**config.mk**
```make
export PLATFORM = asap7
export DESIGN_NAME = uart_rx
export DESIGN_NICKNAME = d
export VERILOG_FILES = /design/src/rtl/uart_rx.sv
export SDC_FILE = /design/constraint.sdc
export NUM_CORES = 1
export LEC_CHECK = 0
export BUFFER_PORTS_ARGS = -buffer_cell BUFx2_ASAP7_75t_R
export CAP_MARGIN = 0
export CORE_MARGIN = 0.5
export CORE_UTILIZATION = 45
export CORNER = TC
export DETAILED_ROUTE_END_ITERATION = 6
export PLACE_DENSITY = 0.74
export SETUP_SLACK_MARGIN = 50.0
export SYNTH_ARGS = -nofsm -noshare
export SYNTH_HDL_FRONTEND = slang
export SYNTH_SLANG_ARGS = --single-unit
```
**constraint.sdc**
```tcl
# times in ps, capacitances in fF
create_clock -name sys_clk_i -period 375 [get_ports sys_clk_i]
set_input_delay 75 -clock sys_clk_i [delete_from_list [all_inputs] [get_ports sys_clk_i]]
set_output_delay 75 -clock sys_clk_i [all_outputs]
set_load 5 [all_outputs]
```
**src/rtl/uart_rx.sv**
```systemverilog
// 8N1 serial receiver: 16x oversampling from a fractional phase accumulator, 3-sample majority vote at mid-bit.
// state | meaning -- IDLE: wait for falling edge | START: verify start bit | DATA: shift 8 bits LSB first | STOP: check stop, deliver byte
module uart_rx #(
    parameter int unsigned CLK_HZ = 9600000,
    parameter int unsigned BAUD   = 115200,
    parameter int unsigned OVS    = 16
) (
    input  logic       sys_clk_i,
    input  logic       sys_rst_n_i,
    input  logic       uart_rx_i,
    input  logic       uart_rd_i,
    output logic [7:0] uart_dat_o,
    output logic       uart_valid_o,
    output logic       uart_ferr_o,
    output logic       uart_ovr_o,
    output logic       uart_busy_o
);

    localparam logic [28:0] ACC_INC = 29'(BAUD * OVS);
    localparam logic [28:0] ACC_MOD = 29'(CLK_HZ);

    typedef enum logic [1:0] {S_IDLE, S_START, S_DATA, S_STOP} state_t;

    state_t      r_state;
    logic        r_sync1;
    logic        r_sync2;
    logic        r_prev;
    logic [28:0] r_acc;
    logic [3:0]  r_cnt;
    logic [2:0]  r_bit;
    logic [1:0]  r_smp;
    logic [7:0]  r_shift;
    logic [7:0]  r_dat;
    logic        r_valid;
    logic        r_ferr;
    logic        r_ovr;

    logic [28:0] w_acc_sum;
    logic        w_tick;
    logic        w_rx;
    logic        w_fall;
    logic        w_vote;
    logic        w_rd_ok;

    assign w_acc_sum = r_acc + ACC_INC;
    assign w_tick    = (w_acc_sum >= ACC_MOD);
    assign w_rx      = r_sync2;
    assign w_fall    = r_prev & ~r_sync2;
    assign w_vote    = (r_smp[0] & r_smp[1]) | (r_smp[0] & w_rx) | (r_smp[1] & w_rx);
    assign w_rd_ok   = uart_rd_i & r_valid;

    always_ff @(posedge sys_clk_i or negedge sys_rst_n_i) begin
        if (!sys_rst_n_i) begin
            r_sync1 <= 1'b1;
            r_sync2 <= 1'b1;
            r_prev  <= 1'b1;
            r_acc   <= '0;
        end else begin
            r_sync1 <= uart_rx_i;
            r_sync2 <= r_sync1;
            r_prev  <= r_sync2;
            r_acc   <= w_tick ? (w_acc_sum - ACC_MOD) : w_acc_sum;
        end
    end

    always_ff @(posedge sys_clk_i or negedge sys_rst_n_i) begin
        if (!sys_rst_n_i) begin
            r_state <= S_IDLE;
            r_cnt   <= '0;
            r_bit   <= '0;
            r_smp   <= '0;
            r_shift <= '0;
            r_dat   <= '0;
            r_valid <= 1'b0;
            r_ferr  <= 1'b0;
            r_ovr   <= 1'b0;
        end else begin
            r_ferr <= 1'b0;
            if (w_rd_ok) begin
                r_valid <= 1'b0;
                r_ovr   <= 1'b0;
            end
            if (r_state != S_IDLE && w_tick) begin
                r_cnt <= r_cnt + 4'd1;
                if (r_cnt == 4'd7) r_smp[0] <= w_rx;
                if (r_cnt == 4'd8) r_smp[1] <= w_rx;
            end
            case (r_state)
                S_IDLE: begin
                    if (w_fall) begin
                        r_state <= S_START;
                        r_cnt   <= '0;
                        r_bit   <= '0;
                    end
                end
                S_START: begin
                    if (w_tick && r_cnt == 4'd9 && w_vote) r_state <= S_IDLE;
                    if (w_tick && r_cnt == 4'd15) r_state <= S_DATA;
                end
                S_DATA: begin
                    if (w_tick && r_cnt == 4'd9) r_shift <= {w_vote, r_shift[7:1]};
                    if (w_tick && r_cnt == 4'd15) begin
                        r_bit <= r_bit + 3'd1;
                        if (r_bit == 3'd7) r_state <= S_STOP;
                    end
                end
                S_STOP: begin
                    if (w_tick && r_cnt == 4'd9) begin
                        r_state <= S_IDLE;
                        if (w_vote) begin
                            // a read in the same cycle wins over the overrun set
                            r_dat   <= r_shift;
                            r_valid <= 1'b1;
                            r_ovr   <= r_valid & ~uart_rd_i;
                        end else begin
                            r_ferr <= 1'b1;
                        end
                    end
                end
                default: r_state <= S_IDLE;
            endcase
        end
    end

    assign uart_dat_o   = r_dat;
    assign uart_valid_o = r_valid;
    assign uart_ferr_o  = r_ferr;
    assign uart_ovr_o   = r_ovr;
    assign uart_busy_o  = (r_state != S_IDLE);

endmodule

```
Yosys cells after proc, flatten, opt, wreduce, memory -nomap -nowiden. Cells that the tools add are included.

Add/subtract/negate cells: 4. Order comparisons: 1. Equality and inequality tests: 13. Mux-type cells: 25. Bitwise operators: 10. Reductions and logical operators: 13.

Operators by type and width (number): 29-bit by 21-bit adder with 29-bit output (second input constant) (1); 29-bit by 24-bit greater-or-equal comparator with 1-bit output (second input constant) (1); 29-bit two-way mux (1); 29-bit by 24-bit subtractor with 29-bit output (second input constant) (1); 4-bit == test (second input constant) (3); 2-bit two-way mux (6); 4-bit two-way mux (3); 1-bit two-way mux (11); 2-bit != test (second input constant) (4); 2-bit one-hot mux with 4 select lines (1); 1-bit bitwise AND (6); 3-bit two-way mux (2); 3-bit one-hot mux with 2 select lines (1); 2-bit AND reduction (3); 3-bit AND reduction (2); 5-bit AND reduction (1); 4-bit by 1-bit adder with 4-bit output (second input constant) (1); 2-bit == test (second input constant) (2); 4-bit by 3-bit == test with 1-bit output (second input constant) (1); 1-bit logical AND (4); 2-bit nonzero test (2); 3-bit by 1-bit adder with 3-bit output (second input constant) (1); 3-bit == test (second input constant) (1); 3-bit != test (second input constant) (1); 4 further kinds (6).

Bits in registers: 62. Input bits: 4. Output and inout bits: 12. Logic and storage cells: 80.

Depth between registers and ports, before layout.
Depth in word-level cells: 7. Mapped depth: 10.

Worst setup path after synthesis. No wires, ideal clock.

Kind: flip-flop to flip-flop. Start point: reg r_acc[15]. End point: reg r_acc[20]. Arrival: 393.7 ps. Data required time: 366.3 ps. Setup slack: -27.3 ps. Stages on the path, launching flop included: 11. Path buffers: 2. Period minus slack after synthesis: 402.3 ps. Cells stage by stage: DFFASRHQNx1 > OR5x1 > BUFx6f > AOI21x1 > XNOR2x2 > OA211x2 > NAND2x1 > BUFx2 > AND5x1 > AO21x1 > XNOR2x2.

Word-level cells in the longest chain between the ends: 3.

RTL lines: start, declared (line 28) `logic [28:0] r_acc;`; start signal, assigned (line 62) `r_acc <= w_tick ? (w_acc_sum - ACC_MOD) : w_acc_sum;`; 29-bit by 21-bit adder with 29-bit output (*) (line 45) `assign w_acc_sum = r_acc + ACC_INC;`; 29-bit by 24-bit subtractor with 29-bit output or 29-bit by 24-bit greater-or-equal comparator with 1-bit output (tied branches) (line 62, 46); 29-bit two-way mux (*) (line 62).

Every way passes the cells marked *; elsewhere a longest branch is shown, timed or not. A chain may end at the register's enable or synchronous reset.

Worst setup path in the final report.
Start point: reg r_acc[14]. End point: reg r_bit[1].

Word-level cells in the longest chain between the ends: 5.

RTL lines: 29-bit by 21-bit adder with 29-bit output (line 45); 29-bit by 24-bit greater-or-equal comparator with 1-bit output (line 46) `assign w_tick = (w_acc_sum >= ACC_MOD);`; 1-bit logical AND (line 102) `if (w_tick && r_cnt == 4'd15) begin`; 2-bit != test (no line); 3-bit AND reduction (no line); end signal, assigned (line 103) `r_bit <= r_bit + 3'd1;`; end, declared (line 30) `logic [2:0] r_bit;`.

Every way passes these cells.

==> summary.txt <==
Outcome
  – Status: complete, but fails checks
  – Failing checks: setup timing

Setup path
  – R2R depth: 10
  – Reg2Reg Capture Point: r_bit[1]
  – Startpoint Class: flop
  – Kind of end point of the critical path: flop
  – Crit-path cells: OR5x2 > BUFx3 > AO211x2 > AND3x1 > AO21x1 > OA31x2 > BUFx6f > AOI21x1 > AND4x1 > OR2x2
  – Max stage delay cell, worst path: OR5x2
  – Worst EP required: 422 ps
  – Path type of the worst setup path: reg -> reg
  – CP max stage delay: 72 ps
  – Data arrival, critical path: 446 ps
  – Crit path max fanout: 6
  – Worst reg2reg path startpoint: r_acc[14]
  – Reg2reg setup slack: -24 ps

Timing
  – RSZ-0062 raised after global routing: true
  – Final hold vios: 0
  – Max Freq: 2.51 GHz
  – Slew headroom: 28.0%
  – Max Transition Viols Final: 0
  – Hold slack final: 14.7 ps
  – Setup TNS: -616 ps
  – Slack of the critical path: -23.6 ps
  – Tightest Pin Transition: 230 ps
  – Endpoints failing setup: 45
  – Final Cycle Share: 106%
  – Worst clock skew: 7.63 ps
  – Fin crit period: 399 ps

CTS
  – Worst skew pair latency: 63 ps
  – Htree depth: 2
  – Root Driver: BUFx2
  – CTS tree: built
  – Reg clk slew, reported paths: 52 ps
  – Clk buf depth: 2
  – TritonCTS buffer count: 5
  – Clk sinks: 52

Worst hold path
  – Hold EP: uart_valid_o
  – Min-delay src: uart_rd_i
  – Worst Hold Class: in -> reg
  – Hold path cells: 2

Synthesis
  – Syn Area/Cell: 0.155 um^2
  – Post-synthesis cell area: 42.4 um^2
  – Synth warnings: 1
  – Synthesized flop and latch total: 52
  – Post-synth ARST share: 100%
  – Synth cell types: 33
  – Combinational family with the most area after synthesis: simple AND/OR/NAND/NOR gates
  – Ys flop type: DFFASRHQNx1
  – Mapped Cells: 274
  – Simple-gate portion of the synthesized area: 19.4%
  – XOR/XNOR share of the synthesized area: 9.15%
  – Complex-gate fraction of the synthesized area: 18.7%
  – Area share of fa/ha/maj cells after synthesis: 0.929%
  – Seq/Total Area, Yosys: 46.5%

Die
  – Die Wd: 10.7 um
  – Num rows: 35
  – Die area: 115 um^2
  – Core ar.: 90.8 um^2
  – Num ports: 16
  – Starting density of the core: 46.7%
  – Chip height: 10.7 um

Power and ir drop
  – Seq pwr share: 47.2%
  – Final Total Pwr: 0.306 mW
  – Peak supply drop: 2.31 mV
  – Pwr dens: 5830 nW/um^2
  – Leakage: 47.1 nW
  – Switching power: 0.121 mW
  – Part of the power in combinational logic: 26.9%
  – Clk pwr share: 25.9%
  – Switch share: 39.4%
  – Int Power: 0.185 mW

GRT
  – M3 Track Usage GR: 15.6%
  – Total track usage: 7.55%
  – Global routing usage on M2: 18.1%
  – M4 usage: 1.66%
  – Vias in the first global route: 2546
  – Grt peak-use layer: M2
  – Pin count of the biggest net entering global routing: 53
  – Overflow left after global routing: 0
  – First-pass GRT wire length: 1.12 mm

Placement
  – Hpwl dp: 477 um
  – Port Buffer Count: 15
  – GP Congestion: 0.533
  – Pre-CTS setup slack: -26.5 ps

Drt
  – DRT iter0 DRCs: 46
  – WL per Instance: 1.45 um
  – Final WL: 658 um
  – Via/cell ratio: 6.24
  – # DRC: 0
  – Drt pass-1 iters: 2
  – Vias after detailed routing: 2826
  – Detail Route Antenna Nets: 0

Finish
  – Ratio of cells with drive above 1 in the final layout: 35.2%
  – Core Util, Final: 57.7%
  – Area Growth Syn to Fin: 23.7%
  – Final #Nets: 386
  – Filler cells: 474
  – ANT cells: 0

Run
  – Max-cap viol count: 0
[how the worst max path moves through the flow]
stage,start,to,cells past startpoint
3_3_place_gp,r_acc[14],r_acc[12],9
6_report,r_acc[14],r_bit[1],10
4_1_cts,r_acc[14],r_cnt[0],10
5_1_grt,r_acc[14],r_cnt[0],10
2_1_floorplan,r_acc[17],r_bit[1],10
3_5_place_dp,r_acc[16],r_acc[12],9
[critical path: cells and delay by family (launching register included)]
| kind | cells | cell delay [ps] |
|---|---|---|
| AND/OR/NAND/NOR | 4 | 145 |
| flip-flops | 1 | 70 |
| AO/OA/AOI/OAI | 4 | 115 |
| buffers and inverters | 2 | 52 |
[through the flow]
step                instance area (um^2)  cells
finish                              52.4    453
global route                        52.4    453
CTS                                 51.8    446
detailed placement                  49.7    429
global placement                    49.7    429
floorplan                           44.8    325
[flip-flops by register name, indices dropped and copies added, names as in the netlist]
name and cells:
uart_dat_o 8, r_sync2 1, uart_valid_o 1, r_prev 1, r_state 2, r_shift 8
r_sync1 1, r_cnt 4, r_smp 2, r_acc 19, r_bit 3, uart_ovr_o 1
uart_ferr_o 1
[routing by layer]
layer  routed length (um)  up-vias
M7                      0        -
M6                      0        0
M5                      8        0
M4                     42       11
M3                    343      113
M2                    264     1606
M1                      -     1096
[synthesized netlist by cell type, drive strengths merged (2+ instances only)]
library cell | n | area share (%)
NOR2 | 7 | 1.4
OA211 | 4 | 1.1
INV | 30 | 3.1
DFFASRHQN | 52 | 47
AO31 | 2 | 1.1
AND3 | 31 | 6.4
AO21 | 17 | 3.5
XNOR2 | 20 | 7.6
AOI21 | 23 | 6.3
OR4 | 7 | 1.7
BUF | 9 | 2.1
OAI21 | 4 | 1.1
OR3 | 4 | 0.83
NOR3 | 2 | 0.76
MAJ | 3 | 0.93
OR2 | 11 | 2.3
AOI211 | 4 | 1.7
NAND2 | 11 | 2.4
AND2 | 9 | 1.9
OA21 | 7 | 1.7
AND4 | 4 | 0.96
XOR2 | 4 | 1.5
OA31 | 2 | 1.0
AND5 | 2 | 0.55
[cells by family (layout without fill, tap and decap cells)]
group | count (synthesis) | in the layout
simple gates | 89 | 90
compound gates | 66 | 66
flops | 52 | 52
buf+inv | 39 | 96
xor+xnor | 24 | 24
fa+ha+maj | 3 | 3
other cells | 1 | 52
[power by group through the flow]
stage | sequential [mW] | clock, mW | combinational (mW)
finish | 0.144 | 0.0792 | 0.0823
global route | 0.146 | 0.0846 | 0.0862
CTS | 0.146 | 0.0806 | 0.0734
detailed placement | 0.152 | 0 | 0.0692
global placement | 0.153 | 0 | 0.0683
floorplan | 0.145 | 0 | 0.0671
[placed cells by master, fill, tap and decap left out]
cell type / n
OAI21x1: 4
AOI22x1: 1
INVx1: 30
AOI211x1: 4
XOR2x2: 4
OR2x2: 11
OA211x2: 4
NOR2x1: 7
INVx4: 1
TIEHIx1: 52
NAND2x1: 8
NAND2x2: 4
CKINVDCx5p33: 1
NOR3x1: 2
AO32x1: 1
AO21x2: 2
MAJx2: 3
AO21x1: 15
AND4x1: 4
OR5x2: 1
OR3x1: 4
AND5x1: 1
XNOR2x1: 2
OA21x2: 7
AO31x2: 2
OR4x1: 7
BUFx2: 22
BUFx6f: 7
OA31x2: 2
DFFASRHQNx1: 52
AO211x2: 1
AND3x1: 31
AND5x2: 1
BUFx3: 34
INVx6: 1
AOI21x1: 23
AND2x2: 8
XNOR2x2: 18
AND2x4: 1
[final cells by class]
cell class	instances	area, um^2	area share, %
Multi-Input combinational cell	183	21.0	40.0
Sequential cell	52	19.7	37.6
Timing Repair Buffer	58	5.23	9.98
Tie cell	52	2.27	4.34
Tap cell	70	2.04	3.89
Inverter	30	1.31	2.50
Clock inverter	3	0.525	1.00
Clock buffer	5	0.365	0.695
[repair_timing]
item                                   CTS  global route
hold buffers                             0             1
cloned                                   2             0
endpoints found under the hold margin    0             1
gates resized for setup                  6             1
pin swaps                               35             7
setup endpoints to repair               50            50
setup buffers                            7             6
No activity file was read; power rests on OpenSTA's default activity.
